===== config.mk =====
export PLATFORM = ihp-sg13g2
export DESIGN_NAME = stream_mux_nto1
export DESIGN_NICKNAME = d
export VERILOG_FILES = /design/src/rtl/stream_mux_nto1.sv
export SDC_FILE = /design/constraint.sdc
export NUM_CORES = 1
export LEC_CHECK = 0
export BUFFER_PORTS_ARGS = -buffer_cell sg13g2_buf_4
export CAP_MARGIN = 40
export CORE_AREA = 18 18 81 84
export CTS_BUF_LIST = sg13g2_buf_16
export DETAILED_ROUTE_END_ITERATION = 7
export DIE_AREA = 0 0 99 102
export PLACE_DENSITY = 0.87
export SLEW_MARGIN = 30
export SYNTH_ARGS = -nofsm -noshare
export SYNTH_HDL_FRONTEND = slang
export SYNTH_SLANG_ARGS = --single-unit

===== constraint.sdc =====
create_clock -name clk -period 1.55 [get_ports clk]
set_input_delay 0.31 -clock clk [delete_from_list [all_inputs] [get_ports clk]]
set_output_delay 0.31 -clock clk [all_outputs]
set_load 0.01 [all_outputs]

===== src/rtl/stream_mux_nto1.sv =====
// N-to-1 valid/ready stream multiplexer: select-driven or round-robin
// arbitration feeding a single registered output stage.
module stream_mux_nto1 #(
  parameter  int WIDTH = 8,
  parameter  int N     = 4,
  localparam int SEL_W = (N > 1) ? $clog2(N) : 1
) (
  input  logic                 clk,
  input  logic                 rst_n,
  input  logic                 mode,
  input  logic [SEL_W-1:0]     sel,
  input  logic [N*WIDTH-1:0]   in_data,
  input  logic [N-1:0]         in_valid,
  output logic [N-1:0]         in_ready,
  output logic [WIDTH-1:0]     out_data,
  output logic                 out_valid,
  input  logic                 out_ready,
  output logic [SEL_W-1:0]     out_chan
);

  logic                 load_en_s;
  logic                 grant_vld_s;
  logic [SEL_W-1:0]     grant_idx_s;
  logic [WIDTH-1:0]     grant_data_s;
  logic [N-1:0]         in_ready_s;
  logic                 in_xfer_s;
  logic [WIDTH-1:0]     out_data_r;
  logic [SEL_W-1:0]     out_chan_r;
  logic                 out_valid_r;
  logic [SEL_W-1:0]     ptr_r;

  assign load_en_s = ~out_valid_r | out_ready;

  // Arbitration: pick the channel to serve on this cycle.
  always_comb begin
    grant_vld_s = 1'b0;
    grant_idx_s = '0;
    if (mode == 1'b0) begin
      if ({1'b0, sel} < (SEL_W + 1)'(N)) begin
        grant_vld_s = in_valid[sel];
        grant_idx_s = sel;
      end else begin
        grant_vld_s = 1'b0;
        grant_idx_s = '0;
      end
    end else begin
      // Walk the search order backwards so the earliest candidate after ptr wins.
      for (int i = N; i >= 1; i--) begin
        grant_vld_s = grant_vld_s | in_valid[(int'(ptr_r) + i) % N];
        grant_idx_s = in_valid[(int'(ptr_r) + i) % N] ? SEL_W'((int'(ptr_r) + i) % N)
                                                       : grant_idx_s;
      end
    end
  end

  // Data mux: only the granted lane is ever looked at, so X elsewhere stays out.
  always_comb begin
    grant_data_s = '0;
    for (int k = 0; k < N; k++) begin
      grant_data_s = (grant_idx_s == SEL_W'(k)) ? in_data[k*WIDTH +: WIDTH] : grant_data_s;
    end
  end

  // One-hot ready for the granted channel, suppressed while in reset.
  always_comb begin
    in_ready_s = '0;
    if (rst_n && grant_vld_s && load_en_s) begin
      in_ready_s[grant_idx_s] = 1'b1;
    end else begin
      in_ready_s = '0;
    end
  end

  assign in_xfer_s = grant_vld_s & load_en_s;

  // Output register and round-robin pointer.
  always_ff @(posedge clk or negedge rst_n) begin
    if (!rst_n) begin
      out_valid_r <= 1'b0;
      out_data_r  <= '0;
      out_chan_r  <= '0;
      ptr_r       <= SEL_W'(N - 1);
    end else if (in_xfer_s) begin
      out_valid_r <= 1'b1;
      out_data_r  <= grant_data_s;
      out_chan_r  <= grant_idx_s;
      ptr_r       <= mode ? grant_idx_s : ptr_r;
    end else if (out_ready) begin
      out_valid_r <= 1'b0;
    end
  end

  assign in_ready  = in_ready_s;
  assign out_data  = out_data_r;
  assign out_valid = out_valid_r;
  assign out_chan  = out_chan_r;

endmodule


===== ihp-sg13g2_excerpts/config.mk =====
# Excerpt of ihp-sg13g2/config.mk
# A value set with ?= is a default, which the design's own settings replace.
export DONT_USE_CELLS += \
sg13g2_lgcp_1 \
sg13g2_sighold \
sg13g2_slgcp_1 \
sg13g2_dfrbp_2
export IO_PLACER_V ?= Metal2
export IO_PLACER_H ?= Metal3
export CORE_MARGIN ?= 17.5
export PLACE_DENSITY ?= 0.65
export MIN_ROUTING_LAYER    ?= Metal2
export MAX_ROUTING_LAYER    ?= Metal5

===== ihp-sg13g2_excerpts/tech.lef =====
# Excerpt of ihp-sg13g2/lef/sg13g2_tech.lef
LAYER Metal1
  TYPE ROUTING ;
  DIRECTION HORIZONTAL ;
  PITCH 0.42 ;
  WIDTH 0.16 ;
END Metal1
LAYER Metal2
  TYPE ROUTING ;
  DIRECTION VERTICAL ;
  PITCH 0.48 ;
  WIDTH 0.20 ;
END Metal2
LAYER Metal3
  TYPE ROUTING ;
  DIRECTION HORIZONTAL ;
  PITCH 0.42 ;
  WIDTH 0.20 ;
END Metal3
LAYER Metal4
  TYPE ROUTING ;
  DIRECTION VERTICAL ;
  PITCH 0.48 ;
  WIDTH 0.20 ;
END Metal4
LAYER Metal5
  TYPE ROUTING ;
  DIRECTION HORIZONTAL ;
  PITCH 0.42 ;
  WIDTH 0.20 ;
END Metal5
# Excerpt of ihp-sg13g2/lef/sg13g2_stdcell.lef
SITE CoreSite
  CLASS CORE ;
  SIZE 0.48 BY 3.78 ;
END CoreSite

===== ihp-sg13g2_excerpts/setRC.tcl =====
# Excerpt of ihp-sg13g2/setRC.tcl
# kohm/um and pF/um, for estimates until the routed wires are extracted.
set_layer_rc -layer Metal2 -resistance 2.53519E-03 -capacitance 1.69121E-04
set_layer_rc -layer Metal3 -resistance 1.54329E-03 -capacitance 1.82832E-04
set_layer_rc -layer Metal4 -resistance 6.31424E-04 -capacitance 1.66454E-04
set_layer_rc -layer Metal5 -resistance 6.84051E-04 -capacitance 8.57431E-05
set_wire_rc -signal -resistance 2.07259E-03 -capacitance 1.73072E-04
set_wire_rc -clock -resistance 2.48603E-03 -capacitance 1.44812E-04

===== ihp-sg13g2_excerpts/cells.lib =====
/* Excerpt of the cell library that the flow read, with its values unchanged. Cells: for some kinds
   of gate, the type with the most instances after synthesis. It also covers part of the worst setup
   path after layout. Delay tables are given for some arcs of that path. The other tables are
   samples, cut to their first index points. Everything else is left out. */
/* ihp-sg13g2/lib/sg13g2_stdcell_typ_1p20V_25C.lib */
library (sg13g2_stdcell_typ_1p20V_25C) {
  delay_model : table_lookup;
  capacitive_load_unit (1,pf);
  leakage_power_unit : "1pW";
  time_unit : "1ns";
  voltage_unit : "1V";
  input_threshold_pct_fall : 50;
  input_threshold_pct_rise : 50;
  nom_temperature : 25;
  nom_voltage : 1.2;
  output_threshold_pct_fall : 50;
  output_threshold_pct_rise : 50;
  slew_lower_threshold_pct_fall : 20;
  slew_lower_threshold_pct_rise : 20;
  slew_upper_threshold_pct_fall : 80;
  slew_upper_threshold_pct_rise : 80;
  operating_conditions (sg13g2_stdcell_typ_1p20V_25C) {
    process : 1;
    temperature : 25;
    voltage : 1.2;
  }
  lu_table_template (TIMING_DELAY_7x7ds1) {
    variable_1 : input_net_transition;
    variable_2 : total_output_net_capacitance;
  }
  power_lut_template (passive_POWER_7x1ds1) {
    variable_1 : input_transition_time;
  }
  cell (sg13g2_dfrbpq_1) {
    area : 48.9888;
    cell_leakage_power : 510.516;
    pin (Q) {
      direction : "output";
      function : "IQ";
    }
    pin (CLK) {
      direction : "input";
      capacitance : 0.00276968;
      internal_power () {
        rise_power (passive_POWER_7x1ds1) {
          index_1 ("0.0186, 0.0966, 0.174");
          values ( \
            "0.0110468, 0.0106605, 0.0106869" \
          );
        }
      }
    }
    pin (D) {
      direction : "input";
      capacitance : 0.00141962;
    }
    pin (RESET_B) {
      direction : "input";
      capacitance : 0.00508666;
    }
    ff (IQ,IQN) {
      clear : "RESET_B'";
      clocked_on : "CLK";
      next_state : "D";
    }
  }
  cell (sg13g2_inv_4) {
    area : 10.8864;
    pin (Y) {
      direction : "output";
      function : "!(A)";
      timing () {
        related_pin : "A";
        timing_sense : negative_unate;
        timing_type : combinational;
        cell_rise (TIMING_DELAY_7x7ds1) {
          index_1 ("0.0186, 0.0966, 0.174, 0.3294, 0.6408, 1.263, 2.5074");
          index_2 ("0.001, 0.0936, 0.156, 0.2592, 0.432, 0.72, 1.2");
          values ( \
            "0.01671, 0.0844096, 0.127816, 0.19952, 0.319393, 0.519524, 0.852236", \
            "0.031066, 0.126824, 0.17191, 0.243966, 0.363921, 0.563875, 0.897199", \
            "0.0379709, 0.16034, 0.210845, 0.285806, 0.406411, 0.6062, 0.939507", \
            "0.0459545, 0.212193, 0.275806, 0.363018, 0.491678, 0.694287, 1.02737", \
            "0.0547583, 0.287164, 0.373185, 0.487323, 0.642389, 0.864387, 1.20605", \
            "0.0626853, 0.384039, 0.507319, 0.662527, 0.868879, 1.14411, 1.53181", \
            "0.0663318, 0.503964, 0.678712, 0.903827, 1.19042, 1.56368, 2.05668" \
          );
        }
      }
    }
    pin (A) {
      direction : "input";
      capacitance : 0.0112211;
    }
  }
  cell (sg13g2_mux2_1) {
    area : 18.144;
    cell_leakage_power : 246.339;
    pin (X) {
      direction : "output";
      function : "(!S*A0)+(S*A1)";
    }
    pin (A0) {
      direction : "input";
      capacitance : 0.00278055;
    }
    pin (A1) {
      direction : "input";
      capacitance : 0.00288461;
    }
    pin (S) {
      direction : "input";
      capacitance : 0.00505031;
    }
  }
  cell (sg13g2_nand3_1) {
    area : 9.072;
    pin (Y) {
      direction : "output";
      function : "!(A*B*C)";
      timing () {
        related_pin : "B";
        timing_sense : negative_unate;
        timing_type : combinational;
        cell_fall (TIMING_DELAY_7x7ds1) {
          index_1 ("0.0186, 0.0966, 0.174, 0.3294, 0.6408, 1.263, 2.5074");
          index_2 ("0.001, 0.0234, 0.039, 0.0648, 0.108, 0.18, 0.3");
          values ( \
            "0.0533148, 0.188643, 0.281644, 0.435409, 0.692412, 1.12095, 1.83511", \
            "0.0793009, 0.223065, 0.316535, 0.470481, 0.727995, 1.15692, 1.87092", \
            "0.0964369, 0.254611, 0.349713, 0.504202, 0.761771, 1.19054, 1.9057", \
            "0.119542, 0.308527, 0.411013, 0.569884, 0.82877, 1.25777, 1.97299", \
            "0.151558, 0.395689, 0.514605, 0.689952, 0.960926, 1.39386, 2.10871", \
            "0.19783, 0.52577, 0.675432, 0.886294, 1.19177, 1.65365, 2.38264", \
            "0.268195, 0.709684, 0.911292, 1.18024, 1.55747, 2.09096, 2.88425" \
          );
        }
      }
    }
    pin (A) {
      direction : "input";
      capacitance : 0.00287977;
    }
    pin (B) {
      direction : "input";
      capacitance : 0.00300949;
    }
    pin (C) {
      direction : "input";
      capacitance : 0.00297917;
    }
  }
  cell (sg13g2_nor2_1) {
    area : 7.2576;
    pin (Y) {
      direction : "output";
      function : "!(A+B)";
      timing () {
        related_pin : "B";
        timing_sense : negative_unate;
        timing_type : combinational;
        cell_rise (TIMING_DELAY_7x7ds1) {
          index_1 ("0.0186, 0.0966, 0.174, 0.3294, 0.6408, 1.263, 2.5074");
          index_2 ("0.001, 0.0234, 0.039, 0.0648, 0.108, 0.18, 0.3");
          values ( \
            "0.0354437, 0.167884, 0.257977, 0.406183, 0.654438, 1.06774, 1.75696", \
            "0.0583183, 0.203188, 0.293381, 0.442158, 0.690831, 1.10461, 1.79402", \
            "0.0706742, 0.236449, 0.327929, 0.476635, 0.725244, 1.14, 1.82824", \
            "0.0875366, 0.294866, 0.395804, 0.54924, 0.798443, 1.21217, 1.90141", \
            "0.110238, 0.382659, 0.507416, 0.682432, 0.944948, 1.36212, 2.05097", \
            "0.139966, 0.503209, 0.664244, 0.885028, 1.19355, 1.64636, 2.34522", \
            "0.178398, 0.659607, 0.878351, 1.16965, 1.5666, 2.11326, 2.89652" \
          );
        }
      }
    }
    pin (A) {
      direction : "input";
      capacitance : 0.00304068;
    }
    pin (B) {
      direction : "input";
      capacitance : 0.00291906;
    }
  }
  cell (sg13g2_o21ai_1) {
    area : 9.072;
    cell_leakage_power : 126.64;
    pin (Y) {
      direction : "output";
      function : "!((A1+A2)*B1)";
    }
    pin (A1) {
      direction : "input";
      capacitance : 0.00337155;
    }
    pin (A2) {
      direction : "input";
      capacitance : 0.0033406;
    }
    pin (B1) {
      direction : "input";
      capacitance : 0.00320963;
    }
  }
}

After elaboration in Yosys (flattened, before gate mapping) --
Index checks and enable logic that the tools add are counted.
Storage, ports and cells: output and inout port bits 15, logic and storage cells 67, flip-flop bits (word level) 13, input port bits 42
Operators by class: multiplexer cells 29, reductions and logical operators 10, equal/unequal tests 3, $lt $le $gt $ge 7, bitwise gates (word level) 10, add/subtract/negate cells 4
Operators by type and width (number):
- 8-bit 2-to-1 mux | 4
- 3-bit by 4-bit < comparator with 1-bit output (second input constant) | 4
- 1-bit 2-to-1 mux | 13
- 1-bit binary-select mux with 2-bit select | 5
- 2-bit 2-to-1 mux | 5
- 2-bit OR reduction | 4
- 2-bit by 3-bit < comparator with 1-bit output (second input constant) | 2
- 2-bit by 1-bit adder with 2-bit output (second input constant) | 2
- 2-bit adder (second input constant) | 2
- 1-bit bitwise AND (first input constant) | 4
- 2-bit == test (second input constant) | 2
- 4-bit 2-to-1 mux | 1
- 1-bit bitwise OR | 4
- 1-bit logical AND | 3
- 1-bit demux with 2-bit select | 1
- 2-bit by 1-bit == test with 1-bit output (second input constant) | 1
- 2-bit by 1-bit >= comparator with 1-bit output (second input constant) | 1
- 2-bit zero test | 1
- 2-bit AND reduction | 1
- 2-bit nonzero test | 1
- 1-bit bitwise AND | 1
- 1-bit NOT | 1

Longest topological paths before layout --
depth in word-level cells 16, gate-level depth with buffers 9, depth with buffers taken out 6

Worst setup path after synthesis --
Ideal clock, no wire load.
kind input port to output port, from in in_valid[3], to out in_ready[2], setup slack 29 ps, required time 1240 ps, data arrival time 1211 ps, path buffers 2, stages 8, path through buf_4 > nor2b_1 > o21ai_1 > a21oi_1 > o21ai_1 > buf_8 > inv_1 > nor3_1
Between the ends: cells in the longest elaborated chain, start to end 13, elaborated cells between the ends (all ways) 31, classes of those cells order compare (2); mux (23); bitwise (3); reduce/logical (3)
Ends and longest elaborated chain:
- from (decl) | line 13 | input logic [N-1:0] in_valid,
- 1-bit binary-select mux with 2-bit select | line 49, 50
- 1-bit 2-to-1 mux (not written as such) (2 in a row) | line 49, 50
- 2-bit 2-to-1 mux (4 in a row) | line 50 | grant_idx_s = in_valid[(int'(ptr_r) + i) % N] ? SEL_W'((int'(ptr_r) + i) % N)
- 2-bit 2-to-1 mux | line 38 | if (mode == 1'b0) begin
- 2-bit by 3-bit < comparator with 1-bit output (not written as such) or 2-bit by 1-bit >= comparator with 1-bit output (tied branches) | line 68 | in_ready_s[grant_idx_s] = 1'b1;
- 1-bit logical AND (not written as such) | line 68
- 1-bit 2-to-1 mux (not written as such) | line 68
- 1-bit demux with 2-bit select | line 68
- 4-bit 2-to-1 mux (*) | line 67 | if (rst_n && grant_vld_s && load_en_s) begin
- to (decl) | line 14 | output logic [N-1:0] in_ready,
Every way passes the cells marked *; elsewhere a longest branch is shown, timed or not. The select of a mux whose other input is x is not followed.

Worst setup path after layout --
from in sel[1], to out in_ready[0]
Between the ends: cells in the longest elaborated chain, start to end 6, elaborated cells between the ends (all ways) 12, classes of those cells order compare (2); mux (7); reduce/logical (3)
Ends and longest elaborated chain:
- from (decl) | line 11 | input logic [SEL_W-1:0] sel,
- 2-bit 2-to-1 mux or 1-bit binary-select mux with 2-bit select (tied branches) | line 38, 40
- 2-bit by 3-bit < comparator with 1-bit output (not written as such) (tied with other cells) | line 68
- 1-bit logical AND (not written as such) or 1-bit 2-to-1 mux (tied branches) | line 68, 38
- 1-bit 2-to-1 mux (not written as such) or 1-bit logical AND (tied branches) | line 68, 67
- 1-bit demux with 2-bit select or 1-bit logical AND (tied branches) | line 68, 67
- 4-bit 2-to-1 mux (*) | line 67
Marks and branches as above.

Cells and area after synthesis, for the excerpt's cell types --
Cells by type:
- mux2_1 | number 14, area 254.0 µm²
- dfrbpq_1 | number 13, area 636.9 µm²
- o21ai_1 | number 9, area 81.6 µm²
- nor2_1 | number 6, area 43.5 µm²
- nand3_1 | number 4, area 36.3 µm²
- inv_4 | number 1, area 10.9 µm²
- types not in the excerpt (17) | number 51, area 713.0 µm²
- total | number 98, area 1776.2 µm²

Worst setup path after layout, arc by arc --
Extracted parasitics: loads include the wires, and delays are computed at the effective capacitance, not at the whole load.
Launch: kind input port to output port, input arrival 0.3100 ns
Arcs:
- buf_4 | pins A to X, transitions fall to fall, wire delay to the input 0.0000 ns, input transition 0.0001 ns, fanout 2, load capacitance 0.0147 pF, cell delay 0.0630 ns, arrival at the output 0.3730 ns
- mux4_1 | pins S0 to X, transitions fall to rise, wire delay to the input 0.0001 ns, input transition 0.0251 ns, fanout 1, load capacitance 0.0069 pF, cell delay 0.2002 ns, arrival at the output 0.5733 ns
- nor2_1 | pins B to Y, transitions rise to fall, wire delay to the input 0.0001 ns, input transition 0.0485 ns, fanout 1, load capacitance 0.0029 pF, cell delay 0.0353 ns, arrival at the output 0.6088 ns
- or3_1 | pins B to X, transitions fall to fall, wire delay to the input 0.0000 ns, input transition 0.0237 ns, fanout 2, load capacitance 0.0170 pF, cell delay 0.1832 ns, arrival at the output 0.7920 ns
- inv_4 | pins A to Y, transitions fall to rise, wire delay to the input 0.0002 ns, input transition 0.0770 ns, fanout 3, load capacitance 0.0124 pF, cell delay 0.0383 ns, arrival at the output 0.8305 ns
- nand3_1 | pins B to Y, transitions rise to fall, wire delay to the input 0.0001 ns, input transition 0.0298 ns, fanout 2, load capacitance 0.0112 pF, cell delay 0.1192 ns, arrival at the output 0.9498 ns
- nor2_1 | pins B to Y, transitions fall to rise, wire delay to the input 0.0001 ns, input transition 0.1208 ns, fanout 1, load capacitance 0.0072 pF, cell delay 0.1038 ns, arrival at the output 1.0536 ns
- buf_4 | pins A to X, transitions rise to rise, wire delay to the input 0.0001 ns, input transition 0.0900 ns, fanout 1, load capacitance 0.0181 pF, cell delay 0.1231 ns, arrival at the output 1.1768 ns
End of the path: data arrival time 1.1772 ns, required time 1.2400 ns, setup slack 0.0628 ns

==> out/metrics.csv <==
metric,value,unit
first_pass_iters,4,
critical_path.slowest_cell,mux4_1,
ctsRootBufferMaster,buf_16,
grtUsagemetal2,0.159,
drtAntennaViolNets,0,
pwr-share-seq,0.410,
cp.arrival,1.18,ns
metal2_length,2330,um
tap_cells,0,
groute.usage.overall,0.0662,
die_h,102,um
fin_crit_sh,0.960,
crit_type,in2out,
via_count,1005,
diodes,0,
startpoint_type,primary input,
floorplan.die_area,10100,um^2
first_iter_violations,125,
io-pin-count,57,
ir_drop,0.00206,V
synthCells,98,
crit_chain,buf_4 -> mux4_1 -> nor2_1 -> or3_1 -> inv_4 -> nand3_1 -> nor2_1 -> buf_4,
critical_path.max_stage_delay,0.20,ns
totalWireLength,4860,um
finalHoldViolations,0,
drc_errors,0,
grt_max_degree,9,
floorplan.initialDensity,0.443,
synth.top_cell.area_share,0.359,
drv_fanout,0,
fp-row-count,17,
num-nets-final,208,
antenna_found_initial,0,
gp_congestion,0.505,
relSlewSlack,0.906,
routedWlPerCell,29.4,um
total_power,1680,uW
intPower,1280,uW
ys_top_cells_by_area,"dfrbpq_1 (36%), mux2_1 (14%), mux4_1 (13%)",
cts_tree,built,
end_kind,output port,
avgSynthCellArea,18.1,um^2
place_area,2600,um^2
final_cell_mix,"buf_4 (57), mux2_1 (14), dfrbpq_1 (12), buf_1 (10), o21ai_1 (9)",
clk_latency,0.12,ns
grt.metal4_usage,0.00235,
grt_pass1_vias,1052,
fillers,170,
outcome,"complete, no violations",
pwr-share-clk,0.228,
syn_to_final_growth,55.2,%
grt_pass1_wl,7220,um
leakage,0.110,uW
switchingPower,400,uW
drive_above_1_share,0.412,
cp_max_fo,3,
wl_metal3,2400,um
worst_pin_slew,0.236,ns
setup-tns-final,0,ns
swShare,0.238,
final_area,2760,um^2
synth_top_area_cell,dfrbpq_1,
syn_area,1780,um^2
numClockSinks,13,
fmax,0.672,GHz
setup_violations,0,
syn-num-nets,140,
clk_pin_slew,0.02,ns
ys_seq_elements,13,
p_per_area,610,nW/um^2
cap_violations,0,
seq_area_frac_synth,0.359,
synth-main-ff-cell,dfrbpq_1,
rsz0062_at_grt,true,
dp_hpwl,4060,um
clockBufferDepth,2,
cts-htree-levels,1,
numCtsBuffers,3,
grt_busiest_layer,Metal2,
hp-class,reg2reg,
synth_cell_types,23,
ys_warn_count,1,
via_per_inst,6.09,
skew,0.000996,ns
grt.metal3_usage,0.109,
layout_commonest_cell,buf_4,
crit_required,1.24,ns
dr_wl_metal4,125,um
coreArea,4010,um^2
period_needed,1.49,ns
die_x,99,um
comb_power_share,0.363,
port_buffers,56,
drv_slew,0,
grt.overflow.total,0,
-- what timing repair did --
action,CTS,global route
setup buffers,1,0
endpoints found under the hold margin,0,0
endpoints found under the setup margin,1,7
gates resized for setup,0,3
hold buffers,0,0
pin swaps,1,2
-- worst max-delay path: cells and delay by family --
kind	cells	cell delay (ns)
multiplexers	1	0.20
buffers and inverters	3	0.22
AND/OR/NAND/NOR	4	0.44
-- kinds of logic after synthesis --
logic type	after synthesis	share of synthesized area
buffers and inverters	11	0.0725
AO/OA/AOI/OAI	17	0.0919
AND/OR/NAND/NOR	33	0.160
flip-flops	13	0.359
multiplexers	24	0.317
-- per-layer routing --
metal   vias up  share of wire
Metal3       24           0.49
Metal1      508              -
Metal4        0          0.026
Metal2      473           0.48
Metal5        -              0
-- sequential cells by signal (all words and copies together), names as in the netlist --
register,count
out_valid,1
out_data,8
out_chan,2
ptr_r,2
-- final cells by class --
cell class / count / area [um^2] / area share
multi-input combinational: 74 / 1010 / 0.367
inverter: 5 / 32.7 / 0.0118
clock buffer: 3 / 136 / 0.0494
clock inverter: 1 / 5.44 / 0.00197
timing repair buffer: 69 / 933 / 0.338
sequential: 13 / 639 / 0.232
-- through the flow --
| step | hold slack [ns] | utilization | setup WS [ns] | std cells |
|---|---|---|---|---|
| 6_report | 0.290 | 0.687 | 0.0628 | 165 |
| 5_1_grt | 0.316 | 0.687 | -0.0222 | 165 |
| 4_1_cts | 0.288 | 0.685 | 0.0647 | 165 |
| 3_5_place_dp | 0.280 | 0.648 | 0.0162 | 160 |
| 3_3_place_gp | 0.278 | 0.648 | 0.0409 | 160 |
| 2_1_floorplan | 0.288 | - | 0.0295 | 98 |
-- power groups by stage --
| stage | sequential [uW] | clock (uW) | combinational (uW) |
|---|---|---|---|
| after floorplan | 687 | 0 | 327 |
| after global placement | 677 | 0 | 581 |
| after detailed placement | 685 | 0 | 598 |
| after CTS | 686 | 386 | 607 |
| after global routing | 704 | 399 | 651 |
| final | 688 | 382 | 610 |
-- worst paths after layout --
| kind | startpoint | end | slack, ns | cells past startpoint |
|---|---|---|---|---|
| min in group asynchronous | rst_n | out_data[6] | 0.41 | 1 |
| min reg2reg | out_chan[0] | out_chan[0] | 0.29 | 2 |
| max in group asynchronous | rst_n | out_data[3] | 0.85 | 2 |
| min | out_chan[0] | out_chan[0] | 0.29 | 2 |
| max | sel[1] | in_ready[0] | 0.06 | 8 |
| max reg2reg | ptr_r[1] | out_data[7] | 0.12 | 9 |
-- synthesized netlist by cell type, types with 2 or more instances --
cell,instances
inv_1,4
buf_4,5
a22oi_1,2
nand2_1,7
nand2b_1,5
mux2_1,14
a21oi_1,5
nand3_1,4
dfrbpq_1,13
mux2_2,4
nor2b_1,3
nor2_1,6
o21ai_1,9
nor3_1,2
or2_1,2
mux4_1,6
Note: power is estimated with default switching activity, not from simulation.
